==> src/rtl/dmem_arbiter_pkg.sv <==
// Shared encodings for the data-memory arbiter: FSM states, master ids, word size.
package dmem_arbiter_pkg;

    typedef enum logic [1:0] {
        ST_IDLE   = 2'd0,
        ST_ACCESS = 2'd1,
        ST_RESP   = 2'd2
    } state_t;

    localparam logic MASTER_CPU = 1'b0;
    localparam logic MASTER_DMA = 1'b1;

    localparam int unsigned WORD_BYTES = 4;

endpackage

==> src/rtl/dmem_arbiter_rr_arbiter2.sv <==
// Combinational two-way round-robin grant: a lone requester wins outright,
// and on a tie the master that did not win last time is chosen.
module rr_arbiter2
    import dmem_arbiter_pkg::*;
(
    input  logic i_valid0,
    input  logic i_valid1,
    input  logic i_last_grant,
    output logic o_grant_valid,
    output logic o_grant_id
);

    always_comb begin
        o_grant_valid = i_valid0 | i_valid1;
        o_grant_id    = MASTER_CPU;
        if (i_valid0 && i_valid1) begin
            o_grant_id = ~i_last_grant;
        end else if (i_valid1) begin
            o_grant_id = MASTER_DMA;
        end
    end

endmodule

==> src/rtl/dmem_arbiter.sv <==
// Two-master arbiter and single-access sequencer in front of the word-wide,
// big-endian data memory. One access in flight; response held until taken.
module dmem_arbiter
    import dmem_arbiter_pkg::*;
#(
    parameter int unsigned MEM_SIZE = 32'h0800,
    parameter int unsigned ADDR_W   = 32
)
(
    input  logic              clk,
    input  logic              rst,

    input  logic              m0_req_valid,
    output logic              m0_req_ready,
    input  logic              m0_req_write,
    input  logic [ADDR_W-1:0] m0_req_addr,
    input  logic [31:0]       m0_req_wdata,
    output logic              m0_rsp_valid,
    input  logic              m0_rsp_ready,
    output logic [31:0]       m0_rsp_rdata,
    output logic              m0_rsp_err,

    input  logic              m1_req_valid,
    output logic              m1_req_ready,
    input  logic              m1_req_write,
    input  logic [ADDR_W-1:0] m1_req_addr,
    input  logic [31:0]       m1_req_wdata,
    output logic              m1_rsp_valid,
    input  logic              m1_rsp_ready,
    output logic [31:0]       m1_rsp_rdata,
    output logic              m1_rsp_err,

    output logic              mem_write,
    output logic              mem_read,
    output logic [31:0]       mem_address,
    output logic [31:0]       mem_write_data,
    input  logic [31:0]       mem_read_data
);

    localparam logic [ADDR_W-1:0] LAST_WORD_ADDR = ADDR_W'(MEM_SIZE - WORD_BYTES);

    state_t       r_state;
    logic         r_last_grant;
    logic         r_owner;
    logic         r_write;
    logic         r_m0_rsp_valid;
    logic         r_m1_rsp_valid;
    logic [31:0]  r_rdata;
    logic         r_err;
    logic         r_mem_write;
    logic         r_mem_read;
    logic [31:0]  r_mem_address;
    logic [31:0]  r_mem_write_data;

    logic              w_grant_valid;
    logic              w_grant_id;
    logic              w_accept;
    logic              w_req_write;
    logic [ADDR_W-1:0] w_req_addr;
    logic [31:0]       w_req_wdata;
    logic              w_req_err;
    logic              w_rsp_taken;

    rr_arbiter2 u_rr (
        .i_valid0      (m0_req_valid),
        .i_valid1      (m1_req_valid),
        .i_last_grant  (r_last_grant),
        .o_grant_valid (w_grant_valid),
        .o_grant_id    (w_grant_id)
    );

    assign w_accept     = (r_state == ST_IDLE) && w_grant_valid;
    assign m0_req_ready = w_accept && (w_grant_id == MASTER_CPU);
    assign m1_req_ready = w_accept && (w_grant_id == MASTER_DMA);

    assign w_req_write = (w_grant_id == MASTER_DMA) ? m1_req_write : m0_req_write;
    assign w_req_addr  = (w_grant_id == MASTER_DMA) ? m1_req_addr  : m0_req_addr;
    assign w_req_wdata = (w_grant_id == MASTER_DMA) ? m1_req_wdata : m0_req_wdata;

    // Full-width compare so wrapped or high addresses never alias into the array.
    assign w_req_err = (w_req_addr[1:0] != 2'b00) || (w_req_addr > LAST_WORD_ADDR);

    assign w_rsp_taken = (r_m0_rsp_valid && m0_rsp_ready) || (r_m1_rsp_valid && m1_rsp_ready);

    always_ff @(posedge clk) begin
        if (rst) begin
            r_state          <= ST_IDLE;
            r_last_grant     <= MASTER_DMA;
            r_owner          <= MASTER_CPU;
            r_write          <= 1'b0;
            r_m0_rsp_valid   <= 1'b0;
            r_m1_rsp_valid   <= 1'b0;
            r_rdata          <= '0;
            r_err            <= 1'b0;
            r_mem_write      <= 1'b0;
            r_mem_read       <= 1'b0;
            r_mem_address    <= '0;
            r_mem_write_data <= '0;
        end else begin
            case (r_state)
                ST_IDLE: begin
                    if (w_accept) begin
                        r_last_grant     <= w_grant_id;
                        r_owner          <= w_grant_id;
                        r_write          <= w_req_write;
                        r_mem_address    <= 32'(w_req_addr);
                        r_mem_write_data <= w_req_wdata;
                        if (w_req_err) begin
                            r_err          <= 1'b1;
                            r_rdata        <= '0;
                            r_m0_rsp_valid <= (w_grant_id == MASTER_CPU);
                            r_m1_rsp_valid <= (w_grant_id == MASTER_DMA);
                            r_state        <= ST_RESP;
                        end else begin
                            r_err       <= 1'b0;
                            r_mem_write <= w_req_write;
                            r_mem_read  <= ~w_req_write;
                            r_state     <= ST_ACCESS;
                        end
                    end
                end
                ST_ACCESS: begin
                    r_rdata        <= r_write ? 32'h0 : mem_read_data;
                    r_mem_write    <= 1'b0;
                    r_mem_read     <= 1'b0;
                    r_m0_rsp_valid <= (r_owner == MASTER_CPU);
                    r_m1_rsp_valid <= (r_owner == MASTER_DMA);
                    r_state        <= ST_RESP;
                end
                ST_RESP: begin
                    if (w_rsp_taken) begin
                        r_m0_rsp_valid <= 1'b0;
                        r_m1_rsp_valid <= 1'b0;
                        r_state        <= ST_IDLE;
                    end
                end
                default: begin
                    r_mem_write    <= 1'b0;
                    r_mem_read     <= 1'b0;
                    r_m0_rsp_valid <= 1'b0;
                    r_m1_rsp_valid <= 1'b0;
                    r_state        <= ST_IDLE;
                end
            endcase
        end
    end

    assign m0_rsp_valid   = r_m0_rsp_valid;
    assign m1_rsp_valid   = r_m1_rsp_valid;
    assign m0_rsp_rdata   = r_rdata;
    assign m1_rsp_rdata   = r_rdata;
    assign m0_rsp_err     = r_err;
    assign m1_rsp_err     = r_err;
    assign mem_write      = r_mem_write;
    assign mem_read       = r_mem_read;
    assign mem_address    = r_mem_address;
    assign mem_write_data = r_mem_write_data;

endmodule

==> config.mk <==
export PLATFORM = ihp-sg13g2
export DESIGN_NAME = dmem_arbiter
export DESIGN_NICKNAME = d
export VERILOG_FILES = /design/src/rtl/dmem_arbiter_pkg.sv /design/src/rtl/dmem_arbiter_rr_arbiter2.sv /design/src/rtl/dmem_arbiter.sv
export SDC_FILE = /design/constraint.sdc
export NUM_CORES = 1
export LEC_CHECK = 0
export BUFFER_PORTS_ARGS = -buffer_cell sg13g2_buf_2
export CAP_MARGIN = 40
export CORE_ASPECT_RATIO = 2
export CORE_MARGIN = 18
export CORE_UTILIZATION = 44
export DETAILED_ROUTE_END_ITERATION = 16
export HOLD_SLACK_MARGIN = 0.05
export PLACE_DENSITY = 0.88
export SLEW_MARGIN = 20
export SYNTH_ARGS = -nofsm -noshare
export SYNTH_HDL_FRONTEND = slang
export SYNTH_HIERARCHICAL = 1
export SYNTH_SLANG_ARGS = --single-unit
==> constraint.sdc <==
create_clock -name clk -period 1.25 [get_ports clk]
set_input_delay 0.0625 -clock clk [delete_from_list [all_inputs] [get_ports clk]]
set_output_delay 0.0625 -clock clk [all_outputs]
set_load 0.05 [all_outputs]
==> results of run 1 <==
[synthesized netlist by cell type, drive strengths merged]
cell type | instances | area (um2)
a21o | 1 | 12.7
a21oi | 73 | 662
a221oi | 1 | 14.5
a22oi | 34 | 369
and2 | 5 | 45.4
and3 | 4 | 50.8
buf | 85 | 789
dfrbpq | 106 | 5190
inv | 36 | 198
mux2 | 1 | 18.1
nand2 | 72 | 523
nand2b | 2 | 18.1
nand3 | 1 | 9.07
nand4 | 3 | 32.7
nor2 | 77 | 562
nor2b | 69 | 626
nor3 | 5 | 45.4
nor4 | 12 | 163
o21ai | 101 | 916
or2 | 1 | 9.07
tiehi | 1 | 7.26
[layer usage]
metal   vias up  routed length [um]  global-route usage (%)
Metal1     3318                   -                       -
Metal2     2968               16900                    31.4
Metal3      278               13200                    16.4
Metal4        0                1800                   0.301
Metal5        -                   0                       0
[cell type report]
class,instances,area (um2)
Clock buffer,17,749
Inverter,36,198
Fill cell,1010,6630
Clock inverter,6,32.7
Sequential cell,106,5190
Timing Repair Buffer,490,5050
Multi-Input combinational cell,462,4140
Tie cell,106,769
[logic make-up after synthesis]
logic type,Yosys count
mux,1
compound gates,210
other cells,1
simple gates,251
flops,106
buf+inv,121
[stage by stage]
| stage | util [%] | TNS (ps) | hold WS (ps) | instances | setup slack (ps) |
|---|---|---|---|---|---|
| after floorplan | - | 0 | 204 | 795 | 1.28 |
| after global placement | 61.1 | -3240 | 265 | 1118 | -101 |
| after detailed placement | 61.1 | -4670 | 270 | 1118 | -125 |
| after CTS | 70.0 | -3840 | 50.6 | 1215 | -127 |
| after global routing | 70.9 | -8980 | 52.9 | 1223 | -265 |
| final | 70.9 | -4950 | 61.6 | 1223 | -182 |
[how the worst max path moves through the flow]
stage                    start                to  cells past startpoint
2_1_floorplan     r_last_grant   m0_rsp_rdata[0]                     10
3_3_place_gp   m0_req_addr[20]          mem_read                      8
3_5_place_dp      r_last_grant          mem_read                      9
4_1_cts           r_last_grant   m0_rsp_rdata[7]                     10
5_1_grt           r_last_grant   m0_rsp_rdata[2]                     10
6_report          r_last_grant  m0_rsp_rdata[12]                     10
[sequential cells by signal, summed over array words and instances (netlist names)]
| name | flops |
|---|---|
| mem_address | 32 |
| m1_rsp_valid | 1 |
| r_write | 1 |
| r_state | 2 |
| m0_rsp_err | 1 |
| mem_read | 1 |
| r_last_grant | 1 |
| mem_write | 1 |
| m0_rsp_valid | 1 |
| mem_write_data | 32 |
| r_owner | 1 |
| m0_rsp_rdata | 32 |
[tightest hold or removal path: stages]
cell	delay (ps)
buf_2	60
a21oi_1	70
nand2_1	60
o21ai_1	50
nor2_1	30
[what timing repair did]
action                     in CTS  in global routing
setup endpoints to repair      65                 69
setup buffers                   9                  9
hold buffers                   65                  0
pin swaps                      14                 11
cloned                          0                  0
gates resized for setup        25                 25
hold endpoints to repair       61                  0
[power groups by stage]
| stage | Combinational [uW] | Clock, uW | Sequential [uW] |
|---|---|---|---|
| after floorplan | 559 | 0 | 5340 |
| after global placement | 1470 | 0 | 4990 |
| after detailed placement | 1490 | 0 | 5000 |
| after CTS | 1650 | 2970 | 4960 |
| after global routing | 1830 | 3100 | 4970 |
| final | 1710 | 2920 | 4960 |
==> metrics.md, run 1 <==
| Metric | Value |
|---|---|
| Status | `complete, but fails checks` |
| Failing checks | `fanout limit, setup timing` |
| Drt total wl | `31900 um` |
| CP Max Fanout | `8` |
| Final Setup Violations | `43` |
| Clock skew | `around 2.8 ps` |
| Final net count | `1387` |
| FMAX | `699 MHz` |
| Final ANT Viol Nets | `0` |
| Post-route DRC | `0` |
| Vias per cell | `approximately 5.4` |
| Die Span X | `144 um` |
| Max-fanout violation count | `1` |
| Worst EP arrival | `1600 ps` |
| FF-to-FF path depth | `10` |
| Worst setup path class | `flop to flop` |
| H-tree Lvls | `4` |
| Core region area | `22800 um2` |
| Worst Hold Class | `primary input to flop` |
| Slew headroom | `a little over four fifths` |
| VDD IR-drop max | `9760 uV` |
| Worst Hold Endpoint | `mem_address[2]` |
| Combinational power share | `17.8%` |
| Tap Cells | `0` |
| First-pass GRT wire length | `46400 um` |
| Inserted Clock Buffers | `17` |
| Crit-path max cell delay | `around 200 ps` |
| Max-Cap Viols | `0` |
| Area grow syn2layout | `57.1%` |
| Post-synthesis mux area share | `less than 1%` |
| Commonest non-fill, non-tap cell in the layout | `buf_2` |
| Crit path setup slack, layout | `-182 ps` |
| Combinational family with the most area after synthesis | `simple AND/OR/NAND/NOR gates` |
| Compound-Gate Fraction of Synth Area | `about a fifth` |
| Mapped Area | `10300 um2` |
| Area share of and/or/nand/nor cells after synthesis | `20.3%` |
| Post-synth cell types | `29` |
| Drt initial violations | `between 500 and 600` |
| FF-to-FF setup slack | `-180 ps` |
| Power Total | `approximately 9600 uW` |
| Sw frac | `around 22%` |
| Commonest cells after routing, fill and taps aside | `buf_2 (330), dfrbpq_1 (106), tiehi (106), o21ai_1 (101), nor2_1 (75)` |
| Gr ovfl total | `0` |
| CTS Buffer Depth | `2` |
| # port buffers | `between 300 and 400` |
| Clock Pin Slew Worst Setup and Hold Paths | `about 30 ps` |
| Avg Cell Area, Syn | `between 10 and 15 um2` |
| Hpwl dp | `23700 um` |
| Num rows | `56` |
| Leakage | `0.562 uW` |
| Worst-margin pin slew | `384 ps` |
| Min-Delay Startpoint | `m1_req_addr[2]` |
| Period utilization | `115%` |
| Synth Register Bits | `106` |
| Sw Pwr | `2090 uW` |
| Share of layout cells above drive strength 1 | `31.4%` |
| Drt first pass iters | `4` |
| CTS sink count | `106` |
| P_int | `7500 uW` |
| CP max stage cell | `a22oi_1` |
| GRT Util Overall | `between 10% and 20%` |
| Reg power frac | `between 50% and 60%` |
| Endpoint type of the worst setup path | `flop` |
| Finished Cell Area | `16100 um2` |
| Power Density | `595 nW/um2` |
| Tmin final | `about 1400 ps` |
| CTS tree | `done` |
| Post-synthesis sequential area ratio | `approximately 51%` |
| CP Launch Type | `flop` |
| RePlAce Congestion | `0.599` |
| DR WL/cell | `26.0 um` |
| Worst-skew pair later-pin latency | `approximately 300 ps` |
| Final hold violation count | `0` |
| R2R Path Start | `r_last_grant` |
| Xor and xnor fraction of the mapped netlist area | `0%` |
| Root Driver | `buf_8` |
| Worst path required time | `about 1400 ps` |
| Final Slew Violations | `0` |
| WHS Path Cells | `5` |
| Worst Path Buf+Inv | `4` |
| Placement Cell Area | `13900 um2` |
| Ant. Diodes | `0` |
| RSZ-0062 raised after global routing | `yes` |
| Largest net degree at the start of global routing | `17` |
| Worst path top cell family by delay | `compound AO/OA/AOI/OAI gates` |
| Vias in the first global route | `6169` |
| Post-synthesis instance total | `690` |
| Starting Density | `45.1%` |
| Via count | `between 6k and 7k` |
| Synth Warn # | `4` |
| Initial antenna violation count | `0` |
| Die area | `between 30000 and 40000 um2` |
| Die height | `~250 um` |
| Clock power frac | `between 30% and 40%` |
| FF-to-FF End | `m0_rsp_rdata[12]` |
| Cell Chain, Critical Path | `a21oi_2, buf_8, nor2b_2, nand4_1, a22oi_1, o21ai_1, buf_8, buf_1, buf_8, o21ai_1` |
| I/O pin total | `304` |
| Worst path most repeated cell | `buf_8` |
(Power assumes the default switching activity.)
==> inputs of run 2 (changes only) <==
- CORE_ASPECT_RATIO: 2 -> not set
==> run 2 against run 1 <==
Against the previous run: the flow still finishes with violations (fanout limit, setup timing); combinational power down 4%; worst setup slack worse by 25 ps; first-iteration DRC count down 9.5%; count of clock-buffer cells in the layout unchanged; sequential power about the same; via count down 3.7%; clock skew up 8.6 ps; global-route usage down 0.60 points; cell count down 2.9%; non-clock buffer count down 36; register-to-register slack worse by 30 ps.
==> metrics.md, run 2 (synthesis results as in run 1) <==
| Metric | Value |
|---|---|
| Period utilization | `117%` |
| Via count | `between 6k and 7k` |
| Drt first pass iters | `4` |
| Die Span X | `189 um` |
| Ant. Diodes | `0` |
| Inserted Clock Buffers | `17` |
| Worst Hold Class | `primary input to flop` |
| Failing checks | `fanout limit, setup timing` |
| Worst-margin pin slew | `200 ps` |
| Worst-skew pair later-pin latency | `300 ps` |
| Drt initial violations | `~470` |
| DR WL/cell | `25.1 um` |
| Worst path required time | `1430 ps` |
| Worst hold slack | `~65 ps` |
| Core region area | `23000 um2` |
| CTS sink count | `106` |
| Slew headroom | `between 90% and 100%` |
| Leakage | `slightly below 0.6 uW` |
| CP Launch Type | `flop` |
| CTS Buffer Depth | `2` |
| Final hold violation count | `0` |
| Die height | `189 um` |
| Area grow syn2layout | `52.8%` |
| Worst setup path end | `mem_read` |
| RSZ-0062 raised after global routing | `yes` |
| Num rows | `40` |
| Hpwl dp | `around 23000 um` |
| RePlAce Congestion | `0.637` |
| FILL cells | `1105` |
| R2R Path Start | `r_last_grant` |
| # port buffers | `303` |
| GRT Util Overall | `between 10% and 20%` |
| DP Cell Count | `~1.1k` |
| CTS tree | `done` |
| FF-to-FF setup slack | `-210 ps` |
| Final net count | `1351` |
| Clock Pin Slew Worst Setup and Hold Paths | `30 ps` |
| First-pass GRT wire length | `44500 um` |
| Tap Cells | `0` |
| Status | `complete, but fails checks` |
| Gr ovfl total | `0` |
| Starting Density | `44.6%` |
| VDD IR-drop max | `around 27000 uV` |
| I/O pin total | `just over 300` |
| Fin util | `about two thirds` |
| Worst EP arrival | `1640 ps` |
| Root Driver | `buf_8` |
| Commonest non-fill, non-tap cell in the layout | `buf_2` |
| Max-fanout violation count | `1` |
| CP Launch Point | `r_last_grant` |
| Vias in the first global route | `6254` |
| CP Max Fanout | `6` |
| H-tree Lvls | `4` |
| Clock skew | `11.5 ps` |
| Power Density | `604 nW/um2` |
| Non-filler cells, final | `1187` |
| Final Setup Violations | `around 60` |
| Endpoint type of the worst setup path | `flop` |
| Post-route DRC | `0` |
| Largest net degree at the start of global routing | `17` |
| Share of layout cells above drive strength 1 | `31.6%` |
| Crit path setup slack, layout | `-207 ps` |
| FF-to-FF End | `mem_read` |
| FMAX | `687 MHz` |
| FF-to-FF path depth | `10` |
| Placement Cell Area | `roughly 14000 um2` |
| Vias per cell | `5.32` |
| Final Slew Violations | `0` |
| Finished Cell Area | `15700 um2` |
| Final ANT Viol Nets | `0` |
| Die area | `about 36000 um2` |
| Max-Cap Viols | `0` |
| Tmin final | `1460 ps` |
| Worst setup path class | `flop to flop` |
| Initial antenna violation count | `0` |
| Commonest cells after routing, fill and taps aside | `buf_2 (327), tiehi (106), dfrbpq_1 (105), o21ai_1 (101), nor2_1 (76)` |
| Drt total wl | `29700 um` |
| Power Total | `9480 uW` |
[run 2: cell count changes in the layout (fill, tap and decap cells not counted), sizes merged]
cell / before / now
buf: 442 / 422
dlygate4sd3: 65 / 49
[run 2: metrics by stage]
stage                     setup TNS, ps  setup WS (ps)
final                             -6600           -207
after global routing             -17050           -327
after CTS                         -7190           -188
after detailed placement          -9550           -216
after global placement            -7920           -207
after floorplan                       0           1.28
[run 2: area by class of cell]
cell class              count  area (um2)  share of cell area (%)
flip-flops and latches    106        5190                    33.1
repair buffers            454        4640                    29.6
multi-input cells         462        4100                    26.1
tie cells                 106         769                    4.90
clock buffers              17         749                    4.78
inverters                  36         198                    1.26
clock inverters             6        32.7                   0.208
[run 2: how the worst min path moves through the flow]
stage	depth (start not counted)	slack [ps]	startpoint	to
2_1_floorplan	2	200	mem_read_data[0]	m0_rsp_rdata[0]
3_3_place_gp	2	250	rst	r_write
3_5_place_dp	2	270	rst	r_write
5_1_grt	5	60	m1_req_wdata[8]	mem_write_data[8]
4_1_cts	5	50	m1_req_wdata[15]	mem_write_data[15]
6_report	5	70	m1_req_wdata[15]	mem_write_data[15]
[run 2: routing by layer]
layer / part of all wire [%] / routed length (um) / GRT usage (%)
Metal2: 51 / 15300 / 27.6
Metal5: 0.013 / 4 / 0
Metal4: 5.8 / 1730 / 0.849
Metal3: 43 / 12800 / 16.6
[run 2: repair_timing]
action / CTS / global route
endpoints found under the hold margin: 48 / 1
pin swaps: 5 / 10
hold buffers: 48 / 1
setup endpoints to repair: 81 / 100
setup buffers: 10 / 3
resized for setup: 24 / 9
[run 2: critical path, cell delays in order (launching register included)]
cell and delay [ps]:
dfrbpq_2 180, a21oi_2 160, nor2b_1 150, nand4_1 150, a22oi_1 130, buf_2 110
buf_1 80, buf_8 70, buf_8 70, and3_2 140, a21o_1 100
[run 2: power by group]
part           total (uW)  switching (uW)  internal, uW
clock network        2880             956          1930
logic                1640             985           650
registers            4960            86.6          4880
total                9480            2030          7450
==> inputs of run 3 (changes only) <==
- ABC_AREA: not set -> 1
- CORE_MARGIN: 18 -> not set
==> run 3 against run 2 <==
Against the previous run: the run still ends with fanout limit, setup timing unresolved; core utilization grew 9.0 points; via count is 16% higher; fmax is 12% lower; critical path depth increased by 5; sequential power up 3%; register-to-register slack got worse by 200 ps; cell count rose by 11%; design area increased by 13%; sequential share of layout area fell by 3.9 points; count of clock-buffer cells in the layout is the same; flip-flop and latch count unchanged; largest cell class is now buffers; highest routed layer unchanged.
==> metrics.md, run 3 <==
| Metric | Value |
|---|---|
| H-tree Lvls | `4` |
| Metal4 wire length | `between 3000 and 4000 um` |
| FF+latch area | `a little over 5000 um2` |
| Vias in the first global route | `7147` |
| P_int | `7890 uW` |
| Drt first pass iters | `5` |
| Clock power frac | `28.0%` |
| Most common cell in the netlist | `nand2_1` |
| VDD IR-drop max | `15800 uV` |
| Largest net degree at the start of global routing | `17` |
| CTS sink count | `106` |
| Final Setup Violations | `49` |
| Slew headroom | `90.0%` |
| Worst Hold Class | `primary input to flop` |
| Die area | `~35000 um2` |
| Top cells by area, synth | `dfrbpq_1 (51%), nand2_1 (11%), a21oi_1 (7.1%), nor2_1 (5.7%), buf_1 (5.0%)` |
| RePlAce Congestion | `0.624` |
| Mapped Area | `between 10000 and 15000 um2` |
| Num rows | `40` |
| Final net count | `1476` |
| Reg power frac | `48.6%` |
| Worst-skew pair later-pin latency | `between 200 and 300 ps` |
| Final hold violation count | `0` |
| FF-to-FF setup slack | `-400 ps` |
| Main synth FF type | `dfrbpq_1` |
| Die Span X | `188 um` |
| Worst EP arrival | `1830 ps` |
| Crit path setup slack, layout | `-403 ps` |
| Starting Density | `44.6%` |
| Synth Warn # | `4` |
| Hpwl dp | `~23000 um` |
| DP Cell Count | `1160` |
| Synth Register Bits | `~110` |
| Vias per cell | `5.58` |
| Worst-margin pin slew | `between 200 and 300 ps` |
| Root Driver | `buf_8` |
| CP Max Fanout | `8` |
| DR WL/cell | `28.4 um` |
| Ant. Diodes | `0` |
| Worst Path Buf+Inv | `8` |
| Combinational power share | `23.5%` |
| Final Slew Violations | `0` |
| Max-fanout violation count | `1` |
| Sw Pwr | `2580 uW` |
| Non-filler cells, final | `1312` |
| RSZ-0062 raised after global routing | `yes` |
| Post-synth cell types | `27` |
| Share of layout cells above drive strength 1 | `34.7%` |
| Drt initial violations | `581` |
| Worst path required time | `1420 ps` |
| Commonest non-fill, non-tap cell in the layout | `buf_2` |
| Core region area | `~23000 um2` |
| CTS Buffer Depth | `2` |
| Power Total | `10500 uW` |
| Worst path top cell family by delay | `buffers and inverters` |
| CP max stage cell | `dfrbpq_1` |
| Leakage | `0.521 uW` |
| I/O pin total | `304` |
| Final ANT Viol Nets | `0` |
| Crit-path max cell delay | `190 ps` |
| CTS tree | `done` |
| Inserted Clock Buffers | `17` |
| Post-synthesis sequential area ratio | `50.7%` |
| GRT Util Overall | `around an eighth` |
| Gr ovfl total | `0` |
| Tmin final | `1650 ps` |
| First-pass GRT wire length | `53100 um` |
| Multi-input logic area | `4240 um2` |
| Failing checks | `fanout limit, setup timing` |
| Worst path most repeated cell | `buf_8` |
| Area grow syn2layout | `73.2%` |
| FILL cells | `874` |
| Power Density | `590 nW/um2` |
| Setup tns final | `-12450 ps` |
| Post-synth top area share | `between 50% and 60%` |
| Endpoint type of the worst setup path | `flop` |
| Tap Cells | `0` |
| Commonest cells after routing, fill and taps aside | `buf_2 (320), nand2_1 (128), dlygate4sd3_1 (110), dfrbpq_1 (106), tiehi (106)` |
| Die height | `around 190 um` |
| CP Launch Type | `flop` |
| Avg Cell Area, Syn | `14.5 um2` |
| Period utilization | `132%` |
| # port buffers | `303` |
| Metal3 wire length | `~14000 um` |
| Drt total wl | `37200 um` |
| Post-synth top area cell | `dfrbpq_1` |
| Fin util | `between 70% and 80%` |
| Sw frac | `approximately a quarter` |
| Post-route DRC | `0` |
| Max-Cap Viols | `0` |
| Commonest cells post-synth | `nand2_1 (156), dfrbpq_1 (106), nor2_1 (81), a21oi_1 (80), buf_1 (70)` |
| Worst setup path class | `flop to flop` |
| FMAX | `605 MHz` |
| Wl on Metal2 | `a little under 20000 um` |
| Clock skew | `3.44 ps` |
| Cell Chain, Critical Path | `a21oi_2, buf_8, inv_8, buf_8, o21ai_1, buf_2, nand2_2, nor3_2, nand3_1, buf_4, buf_2, buf_8, buf_8, a21oi_1, nor2_1` |
| Post-synthesis instance total | `705` |
| Initial antenna violation count | `0` |
| Status | `complete, but fails checks` |
| Via count | `approximately 7.3k` |
| Clock Pin Slew Worst Setup and Hold Paths | `about 30 ps` |
-- run 3: cell count changes after synthesis, sizes merged, moves of 6 or more --
cell / change
a21oi: +8
a221oi: +17
a22oi: -9
inv: +10
nand2: +85
nand2b: +8
nand3: +39
nor2: +6
nor2b: -43
nor4: -12
o21ai: -81
-- run 3: repair_timing --
action	in CTS	in global routing
setup buffers	23	12
resized for setup	54	62
hold buffers	110	0
cloned	0	0
setup endpoints to repair	81	79
hold endpoints to repair	68	0
pin swaps	17	23
-- run 3: final timing paths --
path / start / endpoint / cells after the start
worst min register to register: mem_address[17] / mem_address[17] / 2
worst max register to register: r_last_grant / m0_rsp_rdata[24] / 15
worst max-delay path: r_last_grant / m0_rsp_rdata[24] / 15
worst min-delay path: mem_read_data[25] / m0_rsp_rdata[25] / 5
-- run 3: per-stage QoR --
stage,hold slack (ps),area (um2),setup WS [ps]
finish,72.3,17800,-403
global route,79.9,17800,-521
CTS,53.9,17400,-312
detailed placement,243,14300,-368
global placement,244,14300,-290
floorplan,177,11000,-159
-- run 3: worst reg2reg max path, stage delays in order (launching register included) --
cell and delay, ps:
dfrbpq_1 190, a21oi_2 100, buf_8 100, inv_8 40, buf_8 70, o21ai_1 140, buf_2 130, nand2_2 60
nor3_2 110, nand3_1 90, buf_4 110, buf_2 90, buf_8 80, buf_8 80, a21oi_1 80, nor2_1 60
-- run 3: power by group through the flow --
stage	sequential [uW]	clock, uW	combinational, uW
6_report	5090	2930	2460
4_1_cts	5080	2970	2260
5_1_grt	5110	3100	2590
2_1_floorplan	5530	0	790
3_3_place_gp	5110	0	1910
3_5_place_dp	5120	0	1940
-- run 3: cell type report --
| type | instances | area share [%] |
|---|---|---|
| clock buffers | 17 | 4.22 |
| inverters | 46 | 1.68 |
| repair buffers | 564 | 36.5 |
| multi-input cells | 467 | 23.9 |
| tie cells | 106 | 4.33 |
| flip-flops and latches | 106 | 29.2 |
| clock inverters | 6 | 0.184 |
-- run 3: routing by layer --
layer   vias to the layer above  global-route usage [%]  part of all wire (%)
Metal2                     3448                    36.3                    53
Metal1                     3470                       -                     -
Metal3                      397                    16.9                    37
Metal4                        4                    2.42                   9.8
Metal5                        -                       0                 0.038
-- run 3: cells by family (layout without fill, tap and decap cells) --
family	count (synthesis)	in the layout	synth area share, %
flops	106	106	50.7
simple gates	323	323	24.6
other cells	1	106	0.0708
buf+inv	131	633	10.5
compound gates	144	144	14.2
